==> src/rtl/i2c_slave_read_pkg.sv <==
// Shared types and constants for the I2C slave receive path.
// The write path imports the same package.
package i2c_slave_read_pkg;

    localparam int unsigned BYTE_W = 8;
    localparam int unsigned CNT_W  = $clog2(BYTE_W);

    typedef enum logic [1:0] {
        I2C_RD_IDLE = 2'd0,
        I2C_RD_RECV = 2'd1,
        I2C_RD_DONE = 2'd2,
        I2C_RD_ERR  = 2'd3
    } rd_state_e;

    // True when cnt addresses the final bit of the current transfer.
    function automatic logic last_bit(input logic [CNT_W-1:0] cnt, input logic is_byte);
        return is_byte ? (cnt == CNT_W'(BYTE_W - 1)) : (cnt == '0);
    endfunction

endpackage

==> src/rtl/i2c_slave_read_if.sv <==
// Controller-facing port bundle of the I2C slave receive path.
interface i2c_slave_read_if;
    import i2c_slave_read_pkg::*;

    logic              rd_en;
    logic              is_byte;
    logic              scl_i;
    logic              sda_i;
    logic [BYTE_W-1:0] data_o;
    logic              rd_finish;
    logic              get_start;
    logic              get_stop;
    logic              bus_err;

    modport master (
        output rd_en, is_byte, scl_i, sda_i,
        input  data_o, rd_finish, get_start, get_stop, bus_err
    );

    modport slave (
        input  rd_en, is_byte, scl_i, sda_i,
        output data_o, rd_finish, get_start, get_stop, bus_err
    );

endinterface

==> src/rtl/i2c_bus_monitor.sv <==
// SCL edge and START/STOP detection on already-synchronized SCL/SDA.
// All detections are gated by en.
module i2c_bus_monitor (
    input  logic clk,
    input  logic rst_n,
    input  logic en,
    input  logic scl,
    input  logic sda,
    output logic scl_rise,
    output logic scl_fall,
    output logic get_start,
    output logic get_stop
);

    logic scl_last;
    logic sda_last;

    // Previous-sample registers idle high like the bus itself.
    always_ff @(posedge clk or negedge rst_n) begin
        if (!rst_n) begin
            scl_last <= 1'b1;
            sda_last <= 1'b1;
        end else begin
            scl_last <= scl;
            sda_last <= sda;
        end
    end

    assign scl_rise  = en & ~scl_last &  scl;
    assign scl_fall  = en &  scl_last & ~scl;

    // SCL must be high on both samples so an SDA move at an SCL edge is not a condition.
    assign get_start = en & scl_last & scl &  sda_last & ~sda;
    assign get_stop  = en & scl_last & scl & ~sda_last &  sda;

endmodule

==> src/rtl/i2c_slave_read.sv <==
// I2C slave receive path: assembles one ACK bit or an MSB-first byte from SDA,
// reports START/STOP and flags START/STOP arriving mid-transfer.
module i2c_slave_read
    import i2c_slave_read_pkg::*;
(
    input  logic              clk,
    input  logic              rst_n,
    i2c_slave_read_if.slave   bus
);

    logic scl_rise;
    logic scl_fall;
    logic get_start;
    logic get_stop;

    rd_state_e         state_q,   state_d;
    logic [CNT_W-1:0]  cnt_q,     cnt_d;
    logic              sampled_q, sampled_d;
    logic              bit_q,     bit_d;
    logic [BYTE_W-1:0] shift_q,   shift_d;
    logic [BYTE_W-1:0] data_q,    data_d;
    logic              finish_q,  finish_d;
    logic              err_q,     err_d;

    i2c_bus_monitor u_mon (
        .clk       (clk),
        .rst_n     (rst_n),
        .en        (bus.rd_en),
        .scl       (bus.scl_i),
        .sda       (bus.sda_i),
        .scl_rise  (scl_rise),
        .scl_fall  (scl_fall),
        .get_start (get_start),
        .get_stop  (get_stop)
    );

    assign bus.get_start = get_start;
    assign bus.get_stop  = get_stop;
    assign bus.data_o    = data_q;
    assign bus.rd_finish = finish_q;
    assign bus.bus_err   = err_q;

    always_ff @(posedge clk or negedge rst_n) begin
        if (!rst_n) begin
            state_q   <= I2C_RD_IDLE;
            cnt_q     <= '0;
            sampled_q <= 1'b0;
            bit_q     <= 1'b0;
            shift_q   <= '0;
            data_q    <= '0;
            finish_q  <= 1'b0;
            err_q     <= 1'b0;
        end else begin
            state_q   <= state_d;
            cnt_q     <= cnt_d;
            sampled_q <= sampled_d;
            bit_q     <= bit_d;
            shift_q   <= shift_d;
            data_q    <= data_d;
            finish_q  <= finish_d;
            err_q     <= err_d;
        end
    end

    // Bits are captured on SCL rise and committed on the following fall.
    always_comb begin
        state_d   = state_q;
        cnt_d     = cnt_q;
        sampled_d = sampled_q;
        bit_d     = bit_q;
        shift_d   = shift_q;
        data_d    = data_q;
        finish_d  = finish_q;
        err_d     = err_q;

        if (!bus.rd_en) begin
            state_d   = I2C_RD_IDLE;
            cnt_d     = '0;
            sampled_d = 1'b0;
            shift_d   = '0;
            finish_d  = 1'b0;
            err_d     = 1'b0;
        end else begin
            unique case (state_q)
                I2C_RD_IDLE: begin
                    state_d   = I2C_RD_RECV;
                    cnt_d     = '0;
                    sampled_d = 1'b0;
                    shift_d   = '0;
                    finish_d  = 1'b0;
                    err_d     = 1'b0;
                end
                I2C_RD_RECV: begin
                    if (get_start | get_stop) begin
                        state_d   = I2C_RD_ERR;
                        err_d     = 1'b1;
                        sampled_d = 1'b0;
                    end else if (scl_rise) begin
                        bit_d     = bus.sda_i;
                        sampled_d = 1'b1;
                    end else if (scl_fall && sampled_q) begin
                        // A fall without a prior rise means SCL was already high at enable.
                        shift_d   = {shift_q[BYTE_W-2:0], bit_q};
                        sampled_d = 1'b0;
                        if (last_bit(cnt_q, bus.is_byte)) begin
                            state_d  = I2C_RD_DONE;
                            data_d   = bus.is_byte ? {shift_q[BYTE_W-2:0], bit_q}
                                                   : BYTE_W'(bit_q);
                            finish_d = 1'b1;
                        end else begin
                            cnt_d = cnt_q + CNT_W'(1);
                        end
                    end
                end
                I2C_RD_DONE: begin
                    state_d = I2C_RD_DONE;
                end
                I2C_RD_ERR: begin
                    state_d = I2C_RD_ERR;
                end
                default: begin
                    state_d = I2C_RD_IDLE;
                end
            endcase
        end
    end

endmodule

==> src/flat_wrapper.sv <==
// flat-port wrapper written by rule: the top's interface ports become plain ports
module i2c_slave_read_flat import i2c_slave_read_pkg::*;
  (clk, rst_n, bus_rd_en, bus_is_byte, bus_scl_i, bus_sda_i, bus_data_o, bus_rd_finish, bus_get_start, bus_get_stop, bus_bus_err);
  i2c_slave_read_if bus_i ();
  input  logic clk;
  input  logic rst_n;
  input wire logic [$bits(bus_i.rd_en)-1:0] bus_rd_en;
  input wire logic [$bits(bus_i.is_byte)-1:0] bus_is_byte;
  input wire logic [$bits(bus_i.scl_i)-1:0] bus_scl_i;
  input wire logic [$bits(bus_i.sda_i)-1:0] bus_sda_i;
  output wire logic [$bits(bus_i.data_o)-1:0] bus_data_o;
  output wire logic [$bits(bus_i.rd_finish)-1:0] bus_rd_finish;
  output wire logic [$bits(bus_i.get_start)-1:0] bus_get_start;
  output wire logic [$bits(bus_i.get_stop)-1:0] bus_get_stop;
  output wire logic [$bits(bus_i.bus_err)-1:0] bus_bus_err;
  assign bus_i.rd_en = bus_rd_en;
  assign bus_i.is_byte = bus_is_byte;
  assign bus_i.scl_i = bus_scl_i;
  assign bus_i.sda_i = bus_sda_i;
  assign bus_data_o = bus_i.data_o;
  assign bus_rd_finish = bus_i.rd_finish;
  assign bus_get_start = bus_i.get_start;
  assign bus_get_stop = bus_i.get_stop;
  assign bus_bus_err = bus_i.bus_err;
  i2c_slave_read u_core (.clk(clk), .rst_n(rst_n), .bus(bus_i));
endmodule
==> config.mk <==
export PLATFORM = ihp-sg13g2
export DESIGN_NAME = i2c_slave_read_flat
export DESIGN_NICKNAME = d
export VERILOG_FILES = /design/src/rtl/i2c_slave_read_pkg.sv /design/src/rtl/i2c_slave_read_if.sv /design/src/rtl/i2c_bus_monitor.sv /design/src/rtl/i2c_slave_read.sv /design/src/flat_wrapper.sv
export SDC_FILE = /design/constraint.sdc
export NUM_CORES = 1
export LEC_CHECK = 0
export ABC_AREA = 1
export BUFFER_PORTS_ARGS = -buffer_cell sg13g2_buf_2
export CAP_MARGIN = 20
export CORE_MARGIN = 22
export CORE_UTILIZATION = 35
export CTS_CLUSTER_DIAMETER = 50
export DETAILED_ROUTE_END_ITERATION = 8
export PLACE_DENSITY = 0.64
export SLEW_MARGIN = 5
export SYNTH_ARGS = -nofsm -noshare
export SYNTH_HDL_FRONTEND = slang
export SYNTH_SLANG_ARGS = --single-unit
export TNS_END_PERCENT = 50
==> constraint.sdc <==
create_clock -name clk -period 2.9 [get_ports clk]
set_input_delay 0.58 -clock clk [delete_from_list [all_inputs] [get_ports clk]]
set_output_delay 0.58 -clock clk [all_outputs]
set_load 0.02 [all_outputs]
==> qor.csv, run 1 <==
stage,metric,value,unit
sta,fmax,635.7,MHz
drt,ant_nets,0,
place,dp.cells,181,
sta,worst_pin_slew,0.2582,ns
drt,drcViolationCount,0,
grt,grt.total_usage,3.301,%
floorplan,core-area,0.006401,mm²
floorplan,nWellTaps,0,
logic_synthesis,synth_nets,163,
outcome,outcome,"complete, no violations",
finish,area_growth_syn_to_layout,11.81,%
grt,grt-ovfl-total,0,
logic_synthesis,synthDistinctLibCells,17,
sta,hold_violations,0,
setup_path,path_common_cell,buf_2,
logic_synthesis,netlist_area,0.002304,mm²
sta,finalCritPeriodShare,54.24,%
clocking,cts_resized,0,
sta,max_slew_margin,89.70,%
setup_path,r2r.worst_path.cells,6,
clocking,root_buffer,buf_4,
place,place_ws,1.254,ns
finish,layout.cells.non_filler,188,
setup_path,slowest_stage,nand3_1,
setup_path,path_delay_family,simple AND/OR/NAND/NOR gates,
worst_hold_path,min_path_type,flop to flop,
grt,grt_pass1_vias,987,
drt,wl_metal4,19,µm
floorplan,die_h,125.1,µm
clocking,hold_buffers,0,
setup_path,critPathMaxFanout,7,
drt,wirelength,3388,µm
floorplan,num_io_pins,18,
sta,drv_fanout,0,
clocking,clock_latency,0.20,ns
finish,drive_above_1_share,15.43,%
drt,wire_per_inst,18.02,µm
setup_path,cp_data_required_time,2.32,ns
sta,fin_ws,1.327,ns
logic_synthesis,synth_top_area_cell,dfrbpq_1,
clocking,clk_pin_slew,0.04,ns
logic_synthesis,yosysTopAreaCellShare,55.28,%
clocking,cts_buffer_depth,2,
grt,grt_max_degree,9,
clocking,cts-buffers-inserted,5,
setup_path,crit_path_cell_trace,buf_2 -> nand3_1 -> nor2_1 -> buf_2,
setup_path,cp-start-kind,primary input,
place,hpwl,2693,µm
sta,fin_skew,0.005873,ns
pwr,peakVddDrop,1.447,mV
finish,nNetsFinal,194,
sta,setup-tns-final,0,ns
clocking,cts_tree,done,
drt,wl_metal2,1894,µm
worst_hold_path,hp-start,u_core.bus.data_o[2]$_DFFE_PN0P_,
floorplan,die_x,125.1,µm
logic_synthesis,synth_area_leaders,"dfrbpq_1 55%, nand2_1 14%, nand3_1 9.4%, inv_1 6.1%, o21ai_1 4.3%",
logic_synthesis,yosys_warnings,1,
drt,dr_wl_metal3,1473,µm
clocking,cts-htree-levels,2,
place,routabilityCongestion,0.4850,
logic_synthesis,synthCells,157,
drt,drt-vias-per-instance,5.144,
setup_path,end_kind,output pin,
clocking,cts_setup_buffers,0,
grt,antenna_found_initial,0,
pwr,p_leak,0.2437,µW
flow_run,maxCapViolations,0,
floorplan,rows,21,
setup_path,critPathKind,primary input to output pin,
grt,grt_pass1_wl,5666,µm
setup_path,r2r_start,u_core.state_q[0]$_DFFE_PN0P_,
sta,setup_viol,0,
setup_path,reg2reg_to,u_core.bus.data_o[4]$_DFFE_PN0P_,
logic_synthesis,synth_seq_area_share,55.28,%
finish,layout_common_cells,"44 x nand2_1, 28 x inv_1, 26 x dfrbpq_1",
sta,fin_crit,1.573,ns
finish,diodes,0,
sta,rsz0062_at_grt,false,
setup_path,arrival,0.99,ns
finish,num-fill-cells,424,
setup_path,regToRegSetupSlack,1.73,ns
logic_synthesis,avgSynthCellArea,14.68,µm²
setup_path,max_stage_delay,0.13,ns
place,place.port_buffers,17,
worst_hold_path,min_to,u_core.bus.data_o[2]$_DFFE_PN0P_,
clocking,clock-sinks,26,
sta,finalMaxSlewViolations,0,
floorplan,dieArea,0.01566,mm²
pwr,power_density,314.9,mW/mm²
worst_hold_path,hold_depth,2,
floorplan,initial_core_util,36.00,%
logic_synthesis,synth-seq-cells,26,
finish,layout_commonest_cell,nand2_1,
drt,drt-initial-drc-count,23,
drt,drtPass1Iterations,4,
setup_path,path_buf_inv,2,
drt,vias,967,
==> logic make-up after synthesis <==
family | count (synthesis) | share of synthesized area [%]
compound gates | 16 | 6.535
buf+inv | 29 | 7.953
flops | 26 | 55.28
simple gates | 86 | 30.24
==> registers in the layout, summed over array words and instances, names as in the netlist <==
register               flops
u_core.bit_q               1
u_core.bus.bus_err         1
u_core.bus.data_o          8
u_core.bus.rd_finish       1
u_core.cnt_q               3
u_core.sampled_q           1
u_core.shift_q             7
u_core.state_q             2
u_core.u_mon.scl_last      1
u_core.u_mon.sda_last      1
==> worst min-delay path: cells and delay by family (launching register included) <==
| family | cells | cell delay, ns |
|---|---|---|
| flops | 1 | 0.18 |
| simple gates | 2 | 0.08 |
==> cell usage after synthesis (all sizes together) <==
cell    number
nand3b       1
inv         28
o21ai       11
nor2        10
buf          1
nand2       46
a21oi        5
nor2b        1
dfrbpq      26
nand3       24
nand2b       1
nor3         3
==> layout make-up <==
type                    instances  area [µm²]  area share, %
multi-input cells             102       847.3          32.89
clock inverters                 2       10.89         0.4225
clock buffers                   5       72.58          2.817
flip-flops and latches         26        1274          49.44
inverters                      28       159.7          6.197
repair buffers                 25       212.3          8.239
==> stage by stage <==
step | power [µW] | instance area [µm²] | utilization [%] | hold slack, ns
final | 811.2 | 2576 | 40.25 | 0.2879
after floorplan | 649.5 | 2304 | - | 0.2690
after CTS | 817.1 | 2576 | 40.25 | 0.2945
after global routing | 847.8 | 2576 | 40.25 | 0.3100
after global placement | 675.9 | 2493 | 38.95 | 0.2778
after detailed placement | 677.7 | 2493 | 38.95 | 0.2799
==> routing by layer <==
| metal | share of wire, % | global-route usage [%] |
|---|---|---|
| Metal5 | 0 | 0 |
| Metal4 | 0.56 | 0 |
| Metal3 | 43 | 5.161 |
| Metal2 | 56 | 8.455 |
==> power by group <==
group,internal (µW),switching [µW]
Sequential,532,22.6
Clock,65.8,75.2
Combinational,37.1,78.2
Total,635,176
==> worst max-delay path by stage <==
stage	startpoint	to	slack (ns)	depth (start not counted)
after floorplan	bus_rd_en	bus_get_start	1.46	2
after global placement	bus_rd_en	u_core.shift_q[5]$_DFFE_PN0P_	1.28	9
after detailed placement	bus_rd_en	u_core.shift_q[5]$_DFFE_PN0P_	1.25	9
after CTS	bus_rd_en	bus_get_start	1.32	4
after global routing	bus_rd_en	bus_get_start	1.29	4
final	bus_rd_en	bus_get_start	1.33	4
No activity file was read; power rests on OpenSTA's default activity.
==> inputs of run 2 (changes only) <==
--- a/config.mk
+++ b/config.mk
@@ -12,7 +12,7 @@
 export CORE_UTILIZATION = 35
 export CTS_CLUSTER_DIAMETER = 50
 export DETAILED_ROUTE_END_ITERATION = 8
-export PLACE_DENSITY = 0.64
+export PLACE_DENSITY = 0.66
 export SLEW_MARGIN = 5
 export SYNTH_ARGS = -nofsm -noshare
 export SYNTH_HDL_FRONTEND = slang
==> constraint.sdc (replaced) <==
create_clock -name clk -period 1.43 [get_ports clk]
set_input_delay 0.286 -clock clk [delete_from_list [all_inputs] [get_ports clk]]
set_output_delay 0.286 -clock clk [all_outputs]
set_load 0.02 [all_outputs]
==> run 2 against run 1 <==
- clock-buffer cell count did not move
- critical path depth up 2
- via count is 4.6% higher
- clock power is 100% higher
- routed wire length up 2.0%
- sequential power grew 100%
- die area stayed put
- first-iteration DRC count up 57%
- hold slack worse by 0.070 ns
- cell count unchanged
- worst setup slack got worse by 0.99 ns
- combinational power grew 110%
- critical path type is now flop to flop
- critical endpoint is now u_core.cnt_q[2]$_DFFE_PN0P_
==> qor.csv, run 2 (same netlist as run 1, synthesis figures left out) <==
stage,metric,value,unit,change
pwr,p_total,1653,µW,was 811.2 µW
pwr,peakVddDrop,4.106,mV,was 1.447 mV
setup_path,critPathKind,flop to flop,,was primary input to output pin
place,dp.cells,181,,unchanged
drt,drtPass1Iterations,4,,unchanged
setup_path,r2r.worst_path.cells,6,,unchanged
clocking,hold_buffers,0,,unchanged
sta,setup-tns-final,0,ns,unchanged
drt,ant_nets,0,,unchanged
grt,grt-ovfl-total,0,,unchanged
clocking,cts-htree-levels,2,,unchanged
grt,antenna_found_initial,0,,unchanged
sta,drv_fanout,0,,unchanged
grt,grt_pass1_vias,1055,,was 987
drt,drt-vias-per-instance,5.378,,was 5.144
clocking,clock_latency,0.20,ns,about the same
finish,area_growth_syn_to_layout,11.81,%,unchanged
finish,drive_above_1_share,15.43,%,unchanged
clocking,root_buffer,buf_4,,unchanged
sta,hold_violations,0,,unchanged
finish,layout_common_cells,"44 x nand2_1, 28 x inv_1, 26 x dfrbpq_1",,unchanged
setup_path,end_kind,flop,,was output pin
clocking,clock-sinks,26,,unchanged
pwr,p_leak,0.2429,µW,was 0.2437 µW
clocking,cts_buffer_depth,2,,unchanged
clocking,cts_tree,done,,unchanged
drt,drt-initial-drc-count,36,,was 23
floorplan,die_x,125.1,µm,unchanged
sta,rsz0062_at_grt,false,,unchanged
setup_path,r2r_start,u_core.state_q[0]$_DFFE_PN0P_,,unchanged
drt,drcViolationCount,0,,unchanged
grt,grt_pass1_wl,5904,µm,was 5666 µm
sta,fin_skew,0.008264,ns,was 0.005873 ns
finish,largest_reg_flops,8,,unchanged
drt,wire_per_inst,18.38,µm,was 18.02 µm
place,place.port_buffers,17,,unchanged
grt,grt.total_usage,3.399,%,was 3.301%
floorplan,num_io_pins,18,,unchanged
setup_path,regToRegSetupSlack,0.34,ns,was 1.73 ns
finish,layout_commonest_cell,nand2_1,,unchanged
setup_path,critPathLaunch,u_core.state_q[0]$_DFFE_PN0P_,,was bus_rd_en
floorplan,core-area,0.006401,mm²,unchanged
finish,nNetsFinal,194,,unchanged
worst_hold_path,min_path_type,primary input to flop,,was flop to flop
floorplan,rows,21,,unchanged
sta,worst_pin_slew,0.2391,ns,was 0.2582 ns
setup_path,critPathMaxFanout,8,,was 7
place,hpwl,2692,µm,was 2693 µm
finish,layout.cells.non_filler,188,,unchanged
setup_path,arrival,1.18,ns,was 0.99 ns
clocking,clk_pin_slew,0.05,ns,was 0.04 ns
setup_path,cp-start-kind,flop,,was primary input
drt,vias,1011,,was 967
floorplan,die_h,125.1,µm,unchanged
clocking,cts_setup_buffers,0,,unchanged
clocking,cts_resized,0,,unchanged
clocking,cts-buffers-inserted,5,,unchanged
finish,diodes,0,,unchanged
drt,wirelength,3456,µm,was 3388 µm
floorplan,dieArea,0.01566,mm²,unchanged
place,routabilityCongestion,0.4840,,was 0.4850
grt,grt_max_degree,9,,unchanged
pwr,power_density,641.6,mW/mm²,was 314.9 mW/mm²
floorplan,nWellTaps,0,,unchanged
setup_path,endpoint,u_core.cnt_q[2]$_DFFE_PN0P_,,was bus_get_start
flow_run,maxCapViolations,0,,unchanged
sta,fmax,914.0,MHz,
setup_path,cp_data_required_time,1.51,ns,was 2.32 ns
sta,finalCritPeriodShare,76.51,%,
sta,fin_crit,1.094,ns,
outcome,outcome,"complete, no violations",,unchanged
sta,finalMaxSlewViolations,0,,unchanged
floorplan,initial_core_util,36.00,%,unchanged
setup_path,reg2reg_to,u_core.cnt_q[2]$_DFFE_PN0P_,,was u_core.bus.data_o[4]$_DFFE_PN0P_
sta,max_slew_margin,90.46,%,was 89.70%
worst_hold_path,hp-start,bus_scl_i,,was u_core.bus.data_o[2]$_DFFE_PN0P_
sta,setup_viol,0,,unchanged
[run 2: cell counts in the layout (fill, tap and decap cells not counted)]
No cell type changed its count.
[run 2: final cells by class]
type / count / area (µm²)
clock inverters: 2 / 10.89
fillers: 430 / 3825
repair buffers: 25 / 212.3
flip-flops and latches: 26 / 1274
inverters: 28 / 159.7
clock buffers: 5 / 72.58
multi-input cells: 102 / 847.3
[run 2: worst min path at each step]
stage                                       endpoint  slack, ns  cells past startpoint
detailed placement  u_core.bus.data_o[2]$_DFFE_PN0P_       0.28                      2
global route         u_core.u_mon.scl_last$_DFF_PN1_       0.21                      2
CTS                  u_core.u_mon.scl_last$_DFF_PN1_       0.21                      2
global placement    u_core.bus.data_o[7]$_DFFE_PN0P_       0.28                      2
finish               u_core.u_mon.scl_last$_DFF_PN1_       0.22                      2
floorplan               u_core.sampled_q$_DFFE_PN0P_       0.27                      2
[run 2: worst max-delay path, stage by stage (launching register included)]
cell and delay (ns):
dfrbpq_1 0.23, nand3_1 0.25, inv_2 0.15, nand3_1 0.19, nand2_2 0.07, nand2_1 0.06
nand2_1 0.04
[run 2: power breakdown]
group / switching, µW / total [µW] / internal [µW]
clock network: 153 / 287 / 134
logic: 162 / 240 / 77.9
registers: 47.7 / 1130 / 1080
[run 2: metal layers]
| layer | wire [µm] | vias up | track usage, % | share of wire (%) |
|---|---|---|---|---|
| Metal1 | - | 582 | - | - |
| Metal2 | 1840 | 413 | 8.424 | 53 |
| Metal3 | 1555 | 14 | 5.525 | 45 |
| Metal4 | 56 | 2 | 0 | 1.6 |
| Metal5 | 3 | - | 0 | 0.087 |
[run 2: stage by stage]
stage | util [%] | hold WS (ns) | setup WS, ns | cell area [µm²]
floorplan | - | 0.2690 | 0.4377 | 2304
global placement | 38.95 | 0.2767 | 0.1949 | 2493
detailed placement | 38.95 | 0.2771 | 0.1680 | 2493
CTS | 40.25 | 0.2145 | 0.3071 | 2576
global route | 40.25 | 0.2150 | 0.1836 | 2576
finish | 40.25 | 0.2182 | 0.3360 | 2576
==> inputs of run 3 (changes only) <==
--- a/config.mk
+++ b/config.mk
@@ -12,7 +12,7 @@
 export CORE_UTILIZATION = 35
 export CTS_CLUSTER_DIAMETER = 50
 export DETAILED_ROUTE_END_ITERATION = 8
-export PLACE_DENSITY = 0.66
+export PLACE_DENSITY = 0.64
 export SLEW_MARGIN = 5
 export SYNTH_ARGS = -nofsm -noshare
 export SYNTH_HDL_FRONTEND = slang
==> constraint.sdc (replaced) <==
create_clock -name clk -period 1.1 [get_ports clk]
set_input_delay 0.22 -clock clk [delete_from_list [all_inputs] [get_ports clk]]
set_output_delay 0.22 -clock clk [all_outputs]
set_load 0.02 [all_outputs]
==> run 3 against run 2 <==
- clock power is 28% higher
- global-route usage increased by 0.12 points
- worst setup slack got worse by 0.24 ns
- hold slack got worse by 0.066 ns
- largest power group unchanged
==> qor.csv, run 3 (same netlist as run 1, synthesis figures left out) <==
stage,metric,value,unit,change
setup_path,path_buf_inv,2,,was 1
drt,ant_nets,0,,unchanged
worst_hold_path,min_path_type,primary input to flop,,unchanged
pwr,power_density,818.6,mW/mm²,was 641.6 mW/mm²
clocking,cts_buffer_depth,2,,unchanged
floorplan,die_x,125.1,µm,unchanged
grt,grt.total_usage,3.523,%,was 3.399%
place,placed_area,0.002562,mm²,was 0.002493 mm²
setup_path,slowest_stage,dfrbpq_1,,was nand3_1
floorplan,nWellTaps,0,,unchanged
floorplan,core-area,0.006401,mm²,unchanged
place,routabilityCongestion,0.4851,,was 0.4840
grt,grt_pass1_wl,6098,µm,was 5904 µm
grt,grt-ovfl-total,0,,unchanged
sta,fin_ws,0.09936,ns,was 0.3360 ns
drt,wire_per_inst,18.54,µm,was 18.38 µm
drt,drcViolationCount,0,,unchanged
sta,worst_pin_slew,0.2170,ns,was 0.2391 ns
pwr,p_leak,0.2401,µW,was 0.2429 µW
setup_path,cp-start-kind,flop,,unchanged
grt,grt_pass1_vias,1054,,"was 1,055"
pwr,switching_share,21.77,%,was 21.93%
finish,largest_reg_flops,8,,unchanged
finish,diodes,0,,unchanged
sta,fin_skew,0.003763,ns,was 0.008264 ns
place,place.port_buffers,17,,unchanged
drt,drt-initial-drc-count,24,,was 36
setup_path,critPathMaxFanout,5,,was 8
finish,layout_commonest_cell,nand2_1,,unchanged
sta,hold_violations,0,,unchanged
place,hpwl,2921,µm,was 2692 µm
clocking,clock_latency,0.19,ns,was 0.20 ns
floorplan,num_io_pins,18,,unchanged
setup_path,end_kind,flop,,unchanged
grt,antenna_found_initial,0,,unchanged
drt,drtPass1Iterations,4,,unchanged
floorplan,rows,21,,unchanged
drt,drt-vias-per-instance,5.268,,was 5.378
pwr,p_int,1704,µW,was 1290 µW
flow_run,maxCapViolations,0,,unchanged
clocking,cts-buffers-inserted,5,,unchanged
sta,fmax,999.4,MHz,was 914.0 MHz
place,place_ws,0.01939,ns,was 0.1680 ns
sta,setup_viol,0,,unchanged
finish,fin_area,0.002662,mm²,was 0.002576 mm²
sta,drv_fanout,0,,unchanged
clocking,cts-htree-levels,2,,unchanged
setup_path,critPathKind,flop to flop,,unchanged
setup_path,path_delay_family,simple AND/OR/NAND/NOR gates,,unchanged
drt,wirelength,3671,µm,was 3456 µm
grt,grt_max_degree,9,,unchanged
setup_path,crit_path_cell_trace,nand3_1 -> buf_2 -> inv_2 -> nand3_1 -> nand2_2 -> nand2_1 -> nand2_1,,was nand3_1 -> inv_2 -> nand3_1 -> nand2_2 -> nand2_1 -> nand2_1
setup_path,cp_data_required_time,1.18,ns,was 1.51 ns
clocking,cts_tree,done,,unchanged
pwr,peakVddDrop,9.580,mV,was 4.106 mV
outcome,outcome,"complete, no violations",,unchanged
sta,finalCritPeriodShare,90.97,%,was 76.51%
sta,max_slew_margin,91.35,%,was 90.46%
clocking,clock-sinks,26,,unchanged
drt,vias,1043,,"was 1,011"
floorplan,initial_core_util,36.00,%,unchanged
sta,whs,0.1520,ns,was 0.2182 ns
sta,finalMaxSlewViolations,0,,unchanged
pwr,power.share.clock,16.8,%,was 17.3%
setup_path,arrival,1.08,ns,was 1.18 ns
sta,fin_crit,1.001,ns,was 1.094 ns
clocking,clk_pin_slew,0.05,ns,about the same
finish,area_growth_syn_to_layout,15.51,%,was 11.81%
finish,drive_above_1_share,17.68,%,was 15.43%
pwr,power_switching,474.3,µW,was 362.5 µW
pwr,p_seq_share,67.6,%,was 68.2%
clocking,root_buffer,buf_4,,unchanged
setup_path,max_stage_delay,0.23,ns,was 0.25 ns
finish,nNetsFinal,204,,was 194
floorplan,dieArea,0.01566,mm²,unchanged
pwr,pwr-share-comb,15.6,%,was 14.5%
floorplan,die_h,125.1,µm,unchanged
finish,layout_common_cells,"44 x nand2_1, 28 x inv_1, 24 x nand3_1, 24 x dfrbpq_1, 20 x buf_2",,"was 44 x nand2_1, 28 x inv_1, 26 x dfrbpq_1"
## run 3: cell count changes in the layout (fill, tap and decap cells not counted)
cell      previous run  this run
dfrbpq_1            26        24
nor2_2               2         3
buf_2               17        20
nor2_1               8         7
buf_1                8        15
dfrbpq_2             0         2
## run 3: final timing paths
path | startpoint | endpoint | slack (ns) | cells after the start
min in group asynchronous | rst_n | u_core.bus.data_o[5]$_DFFE_PN0P_ | 0.26 | 1
worst min-delay path | bus_scl_i | u_core.u_mon.scl_last$_DFF_PN1_ | 0.15 | 2
max in group asynchronous | rst_n | u_core.u_mon.scl_last$_DFF_PN1_ | 0.56 | 2
worst max-delay path | u_core.state_q[0]$_DFFE_PN0P_ | u_core.cnt_q[1]$_DFFE_PN0P_ | 0.1 | 7
worst min register to register | u_core.bus.data_o[4]$_DFFE_PN0P_ | u_core.bus.data_o[4]$_DFFE_PN0P_ | 0.29 | 2
worst max register to register | u_core.state_q[0]$_DFFE_PN0P_ | u_core.cnt_q[1]$_DFFE_PN0P_ | 0.1 | 7
## run 3: power groups by stage
| stage | Combinational, µW | Sequential (µW) | Clock, µW |
|---|---|---|---|
| final | 339 | 1470 | 367 |
| after floorplan | 246 | 1470 | 0 |
| after global routing | 382 | 1480 | 414 |
| after detailed placement | 335 | 1480 | 0 |
| after global placement | 334 | 1480 | 0 |
| after CTS | 336 | 1460 | 384 |
## run 3: layer usage
metal / up-vias / track usage, % / wire [µm]
Metal5: - / 0 / 0
Metal1: 601 / - / -
Metal4: 0 / 0 / 39
Metal3: 10 / 5.548 / 1534
Metal2: 432 / 8.970 / 2097
## run 3: cell type report
class / instances / area (µm²)
Clock buffer: 5 / 72.58
Clock inverter: 2 / 10.89
Inverter: 28 / 159.7
Timing Repair Buffer: 35 / 290.3
Fill cell: 419 / 3739
Sequential cell: 26 / 1277
Multi-Input combinational cell: 102 / 851.0
## run 3: per-stage QoR
step	power, µW	setup TNS [ns]	util [%]	std cells
floorplan	1712	0	-	157
global placement	1816	0	40.02	190
detailed placement	1816	0	40.02	190
CTS	2185	0	41.33	197
global route	2277	-0.007635	41.58	198
finish	2179	0	41.58	198
## run 3: timing repair
item / 4_1_cts / 5_1_grt
hold buffers: 0 / 0
resized for setup: 0 / 4
setup buffers: 0 / 1
endpoints found under the setup margin: 0 / 7
## run 3: worst register-to-register path, stage by stage (launching register included)
cell	delay, ns
dfrbpq_1	0.23
nand3_1	0.16
buf_2	0.13
inv_2	0.03
nand3_1	0.17
nand2_2	0.07
nand2_1	0.05
nand2_1	0.04
